==> src/rtl/instn_encode.sv <==
// Two-stage RV32I instruction encoder: decoded fields in, packed 32-bit word out.
// Optional immediate/format range checking is built when INSTN_ENCODE_RANGECHK_EN is defined.
module instn_encode (
  input  logic        clk,
  input  logic        rst_n,
  input  logic        in_valid,
  output logic        in_ready,
  input  logic [2:0]  fmtI,
  input  logic [6:0]  opI,
  input  logic [2:0]  funct3I,
  input  logic [6:0]  funct7I,
  input  logic [4:0]  rsI,
  input  logic [4:0]  rtI,
  input  logic [4:0]  rdI,
  input  logic [31:0] immI,
  output logic        out_valid,
  input  logic        out_ready,
  output logic [31:0] instnO,
  output logic        errO,
  output logic [15:0] emit_count
);

  localparam logic [2:0] FMT_R = 3'd0;
  localparam logic [2:0] FMT_I = 3'd1;
  localparam logic [2:0] FMT_S = 3'd2;
  localparam logic [2:0] FMT_B = 3'd3;
  localparam logic [2:0] FMT_U = 3'd4;
  localparam logic [2:0] FMT_J = 3'd5;
  localparam logic [31:0] NOP  = 32'h0000_0013;

  logic        s1_valid;
  logic [2:0]  s1_fmt;
  logic [6:0]  s1_op;
  logic [2:0]  s1_f3;
  logic [6:0]  s1_f7;
  logic [4:0]  s1_rs;
  logic [4:0]  s1_rt;
  logic [4:0]  s1_rd;
  logic [31:0] s1_imm;

  logic        s2_advance;
  logic [31:0] enc_word;
  logic        enc_err;

  // Handshake: a transfer happens on a rising edge where valid && ready; the
  // producer's ready never looks at its own valid, so in_ready depends only on
  // registered occupancy and out_ready.
  assign s2_advance = !out_valid || out_ready;
  assign in_ready   = !s1_valid || s2_advance;

  always_comb begin
    enc_word = NOP;
    case (s1_fmt)
      FMT_R: enc_word = {s1_f7, s1_rt, s1_rs, s1_f3, s1_rd, s1_op};
      FMT_I: enc_word = {s1_imm[11:0], s1_rs, s1_f3, s1_rd, s1_op};
      FMT_S: enc_word = {s1_imm[11:5], s1_rt, s1_rs, s1_f3, s1_imm[4:0], s1_op};
      FMT_B: enc_word = {s1_imm[12], s1_imm[10:5], s1_rt, s1_rs, s1_f3,
                         s1_imm[4:1], s1_imm[11], s1_op};
      FMT_U: enc_word = {s1_imm[31:12], s1_rd, s1_op};
      FMT_J: enc_word = {s1_imm[20], s1_imm[10:1], s1_imm[11], s1_imm[19:12],
                         s1_rd, s1_op};
      default: enc_word = NOP;
    endcase
  end

`ifdef INSTN_ENCODE_RANGECHK_EN
  // Flag immediates that do not survive truncation to the format's field.
  always_comb begin
    enc_err = 1'b0;
    case (s1_fmt)
      FMT_R:        enc_err = 1'b0;
      FMT_I, FMT_S: enc_err = (s1_imm[31:11] != {21{s1_imm[11]}});
      FMT_B:        enc_err = (s1_imm[31:12] != {20{s1_imm[12]}}) || s1_imm[0];
      FMT_U:        enc_err = (s1_imm[11:0] != 12'd0);
      FMT_J:        enc_err = (s1_imm[31:20] != {12{s1_imm[20]}}) || s1_imm[0];
      default:      enc_err = 1'b1;
    endcase
  end
`else
  assign enc_err = 1'b0;
`endif

  always_ff @(posedge clk or negedge rst_n) begin
    if (!rst_n) begin
      s1_valid   <= 1'b0;
      s1_fmt     <= '0;
      s1_op      <= '0;
      s1_f3      <= '0;
      s1_f7      <= '0;
      s1_rs      <= '0;
      s1_rt      <= '0;
      s1_rd      <= '0;
      s1_imm     <= '0;
      out_valid  <= 1'b0;
      instnO     <= '0;
      errO       <= 1'b0;
      emit_count <= '0;
    end else begin
      if (in_ready) begin
        s1_valid <= in_valid;
        if (in_valid) begin
          s1_fmt <= fmtI;
          s1_op  <= opI;
          s1_f3  <= funct3I;
          s1_f7  <= funct7I;
          s1_rs  <= rsI;
          s1_rt  <= rtI;
          s1_rd  <= rdI;
          s1_imm <= immI;
        end
      end
      // The word register only reloads with real data, so it holds while empty.
      if (s2_advance) begin
        out_valid <= s1_valid;
        if (s1_valid) begin
          instnO <= enc_word;
          errO   <= enc_err;
        end
      end
      if (out_valid && out_ready)
        emit_count <= emit_count + 16'd1;
    end
  end

endmodule

==> config.mk <==
export PLATFORM = asap7
export DESIGN_NAME = instn_encode
export DESIGN_NICKNAME = d
export VERILOG_FILES = /design/src/rtl/instn_encode.sv
export SDC_FILE = /design/constraint.sdc
export NUM_CORES = 1
export LEC_CHECK = 0
export ABC_AREA = 1
export ABC_CLOCK_PERIOD_IN_PS = 380
export BUFFER_PORTS_ARGS = -buffer_cell BUFx2_ASAP7_75t_R
export CORE_MARGIN = 2.5
export CORE_UTILIZATION = 40
export CORNER = TC
export CTS_CLUSTER_DIAMETER = 50
export CTS_CLUSTER_SIZE = 12
export DETAILED_ROUTE_END_ITERATION = 10
export GPL_ROUTABILITY_DRIVEN = 0
export SYNTH_ARGS = -nofsm -noshare
export SYNTH_HDL_FRONTEND = slang
export SYNTH_SLANG_ARGS = --single-unit
export TNS_END_PERCENT = 5
==> constraint.sdc <==
# times in ps, capacitances in fF
create_clock -name clk -period 380 [get_ports clk]
set_clock_uncertainty 10 [all_clocks]
set_input_delay 38 -clock clk [delete_from_list [all_inputs] [get_ports clk]]
set_output_delay 38 -clock clk [all_outputs]
set_load 10 [all_outputs]
==> reports/qor.yml, run 1 <==
grt_start_max_net_pins: 52
die_h_um: 19.27
route.layer.m2.wl_um: 743
yosysSeqAreaShare: 0.5447
dieWidth_um: 19.27
leakagePower_nw: 78.19
h-tree-depth: 4
tightest_slew_ps: 231.6
ys_types: 29
dp_hpwl_um: 1408
max_slew_margin: 0.2761
yosys.cell_count.top_type: "DFFASRHQNx1"
yosys_warnings: 1
nFillCells: 1063
syn_avg_cell_area_um2: 0.1536
clkLatencyLatePin_ps: 83
vdd_drop_max_mv: 3.348
finalSetupTns_ps: 0
first_global_vias: 5877
cts_setup_buffers: 0
synth_comb_area_leader: "compound AO/OA/AOI/OAI gates"
synth_compound_gate_area_share: 0.1964
clock.fmax_ghz: 2.879
synth.top_cell.area_share: 0.5447
maxCapViolations: 0
nets: 1014
crit_type: "flip-flop to primary output"
grt_overflow_total: 0
min_path_type: "input pin to asynchronous set/reset pin"
ctsResizeCount: 0
synth_area_leaders: "DFFASRHQNx1 (54%), OA21x2 (7.0%), NAND2x1 (6.0%), AO21x1 (4.5%), INVx1 (4.2%)"
setup_viol: 0
critPathRequiredTime_ps: 332
period_needed_ps: 347.3
wl_um: 1976
synth_flop_cell: "DFFASRHQNx1"
initial_core_util: 0.4084
route.m4.wl_um: 206
wl_per_cell_um: 1.868
crit_fanout: 26
ys_ff_latch: 117
area_growth_pct: 41.31
synth-adder-area-share: 0
synth_common_cells: "DFFASRHQNx1 (117), INVx1 (78), NAND2x1 (56), OA21x2 (56), AO21x1 (42)"
cts_tree: "done"
grt_setup_unrepaired: "false"
num_rows: 52
whs_ps: 3.288
dr_total_vias: 6285
report.final.hold_viol_count: 0
syn_inst: 530
yosysTopAreaCell: "DFFASRHQNx1"
firstDrtPassIters: 4
drc: 0
viasPerCell: 5.940
arrival_ps: 299
startpoint_type: "flip-flop"
core_um2: 199.4
cts_root_buf: "BUFx4"
status: "finished clean"
synthArstFlopShare: 1.000
powerDensity_nw_per_um2: 11570
numPortBuffers: 120
drive_above_1_share: 0.4455
grt_pass1_wl_um: 3063
cts_max_path_buffers: 2
period_share: 0.9141
cts-buffers-inserted: 17
power_mw: 1.331
synth_xor_xnor_area_share: 0.02363
gr-usage-all-layers: 0.06481
ant_nets: 0
ioPinCount: 122
synth-simple-area-share: 0.1644
slew_violations: 0
fp.dieArea_um2: 371.2
clk_pin_slew_ps: 14
drt_iter0_markers: 90
cts_sinks: 117
wl_m3_um: 920
mappedNetlistArea_um2: 81.43
antenna_cells: 0
worst_setup_path_end_kind: "primary output"
[worst paths after layout]
kind,depth (start not counted),startpoint,to,slack (ps)
worst max-delay path,4,out_valid,in_ready,33
worst min-delay path,4,rst_n,out_valid,3
worst max register to register,7,out_valid,s1_f7[0],79
worst min register to register,1,instnO[2],instnO[2],46
max in group asynchronous,4,rst_n,s1_f7[3],261
min in group clk,4,opI[1],s1_op[1],5
[layout make-up]
type	count	area, um^2	area share
clock buffers	28	4.841	0.04207
multi-input cells	304	31.30	0.2720
inverters	81	3.630	0.03155
well taps	104	3.033	0.02636
flip-flops and latches	117	44.35	0.3855
clock inverters	2	0.1458	0.001267
repair buffers	304	22.60	0.1964
tie cells	118	5.161	0.04486
[power breakdown]
group	total, mW	switching (mW)	internal, mW
sequential	0.459	0.0536	0.405
combinational	0.477	0.303	0.173
clock	0.395	0.141	0.255
[cell families after synthesis]
group / Yosys count
AO/OA/AOI/OAI: 146
AND/OR/NAND/NOR: 146
flip-flops: 117
buffers and inverters: 107
XOR/XNOR: 12
other: 2
[metal layers]
metal / GRT usage / vias to the layer above / part of all wire
M4: 0.03148 / 88 / 0.10
M3: 0.1218 / 335 / 0.47
M1: - / 2425 / -
M2: 0.1408 / 3437 / 0.38
M5: 0.02503 / 0 / 0.054
M7: 0 / - / 0
M6: 0 / 0 / 0
[stage by stage]
step | setup WS, ps | utilization | instance area [um^2] | instances
finish | 32.66 | 0.5771 | 115.1 | 1058
global placement | 96.49 | 0.4881 | 97.32 | 853
CTS | 33.00 | 0.5690 | 113.5 | 1036
floorplan | 127.4 | - | 86.50 | 646
detailed placement | 91.35 | 0.4881 | 97.32 | 853
global route | 19.60 | 0.5771 | 115.1 | 1058
[flip-flops by register name, summed over array words and instances, names as in the netlist]
signal,flops
emit_count,16
instnO,32
out_valid,1
s1_f3,3
s1_f7,7
s1_fmt,3
s1_imm,32
s1_op,7
s1_rd,5
s1_rs,5
s1_rt,5
s1_valid,1
[critical path, cell delays in order, from the launching register on]
cell and delay (ps):
DFFASRHQNx1 72, NOR2x2 25, NAND2x2 18, BUFx3 43
BUFx2 51
[repair_timing]
action                                 CTS  global route
setup endpoints to repair                0             0
hold buffers                           153            22
endpoints found under the hold margin  115            22
[placed cells by master (no fill, tap or decap), types with 5 or more instances in the layout]
cell type      n
AND2x2         5
AND3x1        33
AO21x1        42
AO22x1         7
AOI21x1        5
AOI22x1       14
BUFx10        19
BUFx2        299
BUFx3          6
DFFASRHQNx1  117
INVx1         78
NAND2x1       56
NOR2x1        37
OA21x2        56
OA22x2        11
OAI21x1        7
OR3x1          5
TIEHIx1      117
XOR2x2        12
(Power assumes the default switching activity.)
==> run 2, diff against run 1 <==
==> constraint.sdc (replaced) <==
# times in ps, capacitances in fF
create_clock -name clk -period 380 [get_ports clk]
set_clock_uncertainty 10 [all_clocks]
set_input_delay 57 -clock clk [delete_from_list [all_inputs] [get_ports clk]]
set_output_delay 57 -clock clk [all_outputs]
set_load 10 [all_outputs]
==> run 2 against run 1 <==
Count of clock-buffer cells in the layout shrank 1. Hold slack improved by 0.32 ps. Global-route usage decreased by 0.26 points. Sequential power about the same. Non-clock buffer count shrank 73. Critical path depth unchanged. First-iteration DRC count is 14% higher. Fmax fell by 3.7%. Clock power up 6.6%. Combinational power shrank 4%. Register-to-register slack better by 2 ps. Largest cell class unchanged. Largest power group is now sequential cells. Highest routed layer unchanged.
==> reports/qor.yml, run 2 (synthesized netlist as in run 1, its figures left out) <==
core_um2: 199.4  # unchanged
gr-usage-all-layers: 0.06222  # -0.002584
worst_setup_path_end_kind: "primary output"
area_growth_pct: 35.17
slew_violations: 0  # unchanged
dr_total_vias: 5915  # -5.9%
route.layer.m2.wl_um: 721  # -3.0%
cts_setup_buffers: 0  # unchanged
cts_root_buf: "BUFx4"
drive_above_1_share: 0.4009  # -0.04459
cts-buffers-inserted: 17  # unchanged
status: "finished clean"
critPathRequiredTime_ps: 313  # -19 ps
cpPeakStageDelay_ps: 72  # about the same
initial_core_util: 0.4084  # unchanged
drc: 0  # unchanged
period_share: 0.9490  # +0.03490
fin_area_um2: 110.1  # -4.3%
ioPinCount: 122  # unchanged
crit_type: "flip-flop to primary output"
grt_overflow_total: 0  # unchanged
rr_startpoint: "out_valid"
crit_fanout: 26  # unchanged
final_cell_mix: "BUFx2 (222), DFFASRHQNx1 (117), TIEHIx1 (117), INVx1 (78)"
rr_worst_depth: 6  # -1
num_rows: 52  # unchanged
drt_iter0_markers: 103  # +14%
finalSetupTns_ps: 0  # unchanged
report.final.hold_viol_count: 0  # unchanged
clk_pin_slew_ps: 14  # about the same
wl_um: 1908  # -3.4%
fp.dieArea_um2: 371.2  # unchanged
viasPerCell: 5.993  # +0.88%
nFillCells: 1084  # +2.0%
placed_area_um2: 97.20  # -0.12%
dieWidth_um: 19.27  # unchanged
arrival_ps: 294  # -6 ps
tightest_slew_ps: 174.0  # -57.63 ps
routed.top_layer: "M5"
crit_buf_inv: 2  # unchanged
grt_setup_unrepaired: "false"
grt_pass1_wl_um: 2928  # -4.4%
maxCapViolations: 0  # unchanged
fin_util: 0.5520  # -0.02508
critPathMostFrequentCell: "BUFx3"
cp_top_family: "buffers and inverters"
cts_sinks: 117  # unchanged
setup_viol: 0  # unchanged
cts_max_path_buffers: 2  # unchanged
clock.fmax_ghz: 2.773  # -3.7%
critical_path.slowest_cell: "DFFASRHQNx1"
path_cells: "NOR2x2 -> NAND2x2 -> BUFx3 -> BUFx3"
powerDensity_nw_per_um2: 12170  # +5.2%
numPortBuffers: 120  # unchanged
min_path_type: "input pin to asynchronous set/reset pin"
dp_hpwl_um: 1384  # -1.7%
clkLatencyLatePin_ps: 84  # +2 ps
layout.cells.non_filler: 987  # -6.7%
path_depth: 4  # unchanged
reg_top3: "instnO: 32 flops, s1_imm: 32 flops, emit_count: 16 flops"
rr_endpoint: "s1_op[4]"
wl_m3_um: 872  # -5.2%
final_common_cell: "BUFx2"
antenna_cells: 0  # unchanged
max_slew_margin: 0.4562  # +0.1801
grt_start_max_net_pins: 85  # +63%
route.m4.wl_um: 217  # +5.3%
cts_tree: "done"
h-tree-depth: 4  # unchanged
leakagePower_nw: 73.64  # -5.8%
wl_per_cell_um: 1.933  # +3.5%
die_h_um: 19.27  # unchanged
firstDrtPassIters: 3  # -1
r2r_slack_ps: 81  # +2 ps
period_needed_ps: 360.6  # +13.26 ps
nets: 941  # -7.2%
vdd_drop_max_mv: 3.127  # -6.6%
first_global_vias: 5548  # -5.6%
dp_cells: 853  # unchanged
ant_nets: 0  # unchanged
startpoint_type: "flip-flop"
run 2: what timing repair did:
action / 4_1_cts / 5_1_grt
gates resized for setup: 0 / 1
setup endpoints to repair: 0 / 1
hold buffers: 81 / 21
endpoints found under the hold margin: 108 / 21
run 2: how the worst max path moves through the flow:
stage                          from         end  slack (ps)
after floorplan           out_valid   s1_fmt[0]         127
after global placement    s1_fmt[1]  instnO[29]          96
after detailed placement  s1_fmt[1]  instnO[25]          91
after CTS                 out_valid    in_ready          12
after global routing      out_valid    in_ready           6
final                     out_valid    in_ready          19
run 2: power breakdown:
group / leakage [nW] / switching, mW / internal (mW)
Clock: 7.76 / 0.149 / 0.272
Sequential: 21.1 / 0.0538 / 0.405
Combinational: 44.7 / 0.298 / 0.161
run 2: layout make-up:
class                      count  area, um^2  share of cell area
clock inverter                 5      0.3791            0.003444
sequential                   117       44.35              0.4030
tie                          118       5.161             0.04689
multi-input combinational    304       31.30              0.2844
tap                          104       3.033             0.02755
timing repair buffer         231       17.18              0.1560
clock buffer                  27       5.030             0.04570
inverter                      81       3.630             0.03298
run 2: through the flow:
step	hold slack [ps]	worst slack [ps]	power, mW
2_1_floorplan	25.84	127.4	0.8142
4_1_cts	0.04056	12.03	1.345
3_3_place_gp	46.55	95.78	0.9064
6_report	3.604	19.40	1.339
3_5_place_dp	46.74	91.49	0.9092
5_1_grt	0.06856	5.537	1.381
run 2: tightest hold or removal path: stages:
cell   delay, ps
BUFx2         13
BUFx2         16
BUFx3         39
run 2: metal layers:
layer | global-route usage | vias to the layer above
M1 | - | 2281
M2 | 0.1365 | 3209
M3 | 0.1144 | 347
M4 | 0.03275 | 78
M5 | 0.02329 | 0
M6 | 0 | 0
M7 | 0 | -
==> run 3, diff against run 2 <==
--- a/config.mk
+++ b/config.mk
@@ -15,6 +15,7 @@
 export CTS_CLUSTER_SIZE = 12
 export DETAILED_ROUTE_END_ITERATION = 10
 export GPL_ROUTABILITY_DRIVEN = 0
+export RECOVER_POWER = 100
 export SYNTH_ARGS = -nofsm -noshare
 export SYNTH_HDL_FRONTEND = slang
 export SYNTH_SLANG_ARGS = --single-unit
==> run 3 against run 2 <==
Combinational power about the same. Power about the same. Sequential share of layout area up 0.11 points. Largest cell class unchanged. Clock power about the same. Setup slack better by 1.2 ps. Wire length down 0.10%. Largest power group unchanged. Cell count unchanged. Sequential cell count unchanged.
==> reports/qor.yml, run 3 (synthesized netlist as in run 1, its figures left out) <==
status: "finished clean"
max_slew_margin: 0.1034  # -0.3528
cts-buffers-inserted: 17  # unchanged
wl_m3_um: 875  # +0.34%
layout.cells.non_filler: 987  # unchanged
clkLatencyLatePin_ps: 83  # about the same
startpoint_type: "flip-flop"
antenna_cells: 0  # unchanged
reg_top3: "instnO: 32 flops, s1_imm: 32 flops, emit_count: 16 flops"
drive_above_1_share: 0.3986  # -0.002265
cts_root_buf: "BUFx4"
slew_violations: 0  # unchanged
grt_pass1_wl_um: 2928  # unchanged
dp_hpwl_um: 1384  # unchanged
grt_start_max_net_pins: 85  # unchanged
num_rows: 52  # unchanged
nets: 941  # unchanged
critical_path.slowest_cell: "DFFASRHQNx1"
cts_setup_buffers: 0  # unchanged
fp.dieArea_um2: 371.2  # unchanged
route.layer.m2.wl_um: 716  # -0.69%
powerDensity_nw_per_um2: 12190  # +0.22%
fin_util: 0.5505  # -0.001463
finalSetupTns_ps: 0  # unchanged
wl_per_cell_um: 1.931  # -0.10%
hold_path_depth: 3
crit_type: "flip-flop to primary output"
period_share: 0.9458  # -0.003121
core_um2: 199.4  # unchanged
wl_um: 1906  # -0.10%
h-tree-depth: 4  # unchanged
whs_ps: 4.368  # +0.7633 ps
critPathRequiredTime_ps: 313  # about the same
gr-usage-all-layers: 0.06222  # unchanged
route.m4.wl_um: 216  # -0.46%
ant_nets: 0  # unchanged
drc: 0  # unchanged
critPathMostFrequentCell: "BUFx3"
dieWidth_um: 19.27  # unchanged
power_mw: 1.338  # about the same
firstDrtPassIters: 3  # unchanged
nFillCells: 1089  # +0.46%
tightest_slew_ps: 286.9  # +112.9 ps
grt_overflow_total: 0  # unchanged
setup_viol: 0  # unchanged
clk_pin_slew_ps: 13  # about the same
worst_setup_path_end_kind: "primary output"
period_needed_ps: 359.4  # -1.186 ps
min_path_type: "input pin to flip-flop"
dp_cells: 853  # unchanged
clock.fmax_ghz: 2.782  # +0.33%
path_cells: "NOR2x2 -> NAND2x2 -> BUFx3 -> BUFx3"
arrival_ps: 292  # about the same
vdd_drop_max_mv: 3.122  # -0.17%
ioPinCount: 122  # unchanged
crit_fanout: 26  # unchanged
leakagePower_nw: 73.06  # -0.78%
cts_sinks: 117  # unchanged
cts_tree: "done"
cpPeakStageDelay_ps: 72  # about the same
rr_worst_depth: 5  # -1
final_cell_mix: "BUFx2 (228), DFFASRHQNx1 (117), TIEHIx1 (117), INVx1 (80)"
cp_top_family: "buffers and inverters"
numPortBuffers: 120  # unchanged
area_growth_pct: 34.81
die_h_um: 19.27  # unchanged
path_depth: 4  # unchanged
first_global_vias: 5548  # unchanged
drt_iter0_markers: 114  # +11%
crit_buf_inv: 2  # unchanged
report.final.hold_viol_count: 0  # unchanged
grt_setup_unrepaired: "false"
initial_core_util: 0.4084  # unchanged
cts_max_path_buffers: 2  # unchanged
dr_total_vias: 5940  # +0.42%
viasPerCell: 6.018  # +0.42%
maxCapViolations: 0  # unchanged
final_common_cell: "BUFx2"
## run 3: cell types whose count changed in the layout (fill, tap and decap cells not counted)
cell	change
BUFx2	+6
INVx1	+2
BUFx10	-1
BUFx3	-4
BUFx6f	-1
INVx2	-2
## run 3: where the power goes
group / internal (mW) / total (mW) / switching, mW
Sequential: 0.405 / 0.459 / 0.0535
Clock: 0.272 / 0.421 / 0.149
Combinational: 0.161 / 0.459 / 0.298
## run 3: repair_timing
item / CTS / global route
hold buffers: 81 / 21
gates resized for setup: 0 / 1
setup endpoints to repair: 0 / 1
hold endpoints to repair: 108 / 21
## run 3: cell type report
| cell class | count | area (um^2) | area share |
|---|---|---|---|
| flip-flops and latches | 117 | 44.35 | 0.4040 |
| multi-input cells | 304 | 31.30 | 0.2852 |
| repair buffers | 231 | 16.91 | 0.1541 |
| tie cells | 118 | 5.161 | 0.04702 |
| clock buffers | 27 | 5.030 | 0.04582 |
| inverters | 81 | 3.601 | 0.03281 |
| well taps | 104 | 3.033 | 0.02763 |
| clock inverters | 5 | 0.3791 | 0.003453 |
## run 3: final timing paths
path / startpoint / end / slack (ps)
worst max-delay path: out_valid / in_ready / 21
worst min-delay path: immI[21] / s1_imm[21] / 4
worst max register to register: out_valid / s1_op[0] / 28
worst min register to register: instnO[2] / instnO[2] / 46
max in group asynchronous: rst_n / instnO[28] / 185
min in group asynchronous: rst_n / s1_imm[14] / 18
## run 3: routing by layer
metal  track usage  up-vias  part of all wire
M2          0.1365     3229              0.38
M3          0.1144      348              0.46
M6               0        0                 0
M1               -     2281                 -
M5         0.02329        0             0.051
M7               0        -                 0
M4         0.03275       82              0.11
## run 3: stage by stage
stage	worst slack (ps)	area (um^2)
after floorplan	127.4	86.50
after global placement	95.78	97.20
after detailed placement	91.49	97.20
after CTS	12.03	108.5
after global routing	5.537	109.8
final	20.58	109.8
## run 3: worst register-to-register path, delay by kind of cell (launching register included)
| kind | cells | stage delay (ps) |
|---|---|---|
| buf+inv | 1 | 94 |
| compound gates | 1 | 102 |
| flops | 1 | 75 |
| simple gates | 3 | 51 |
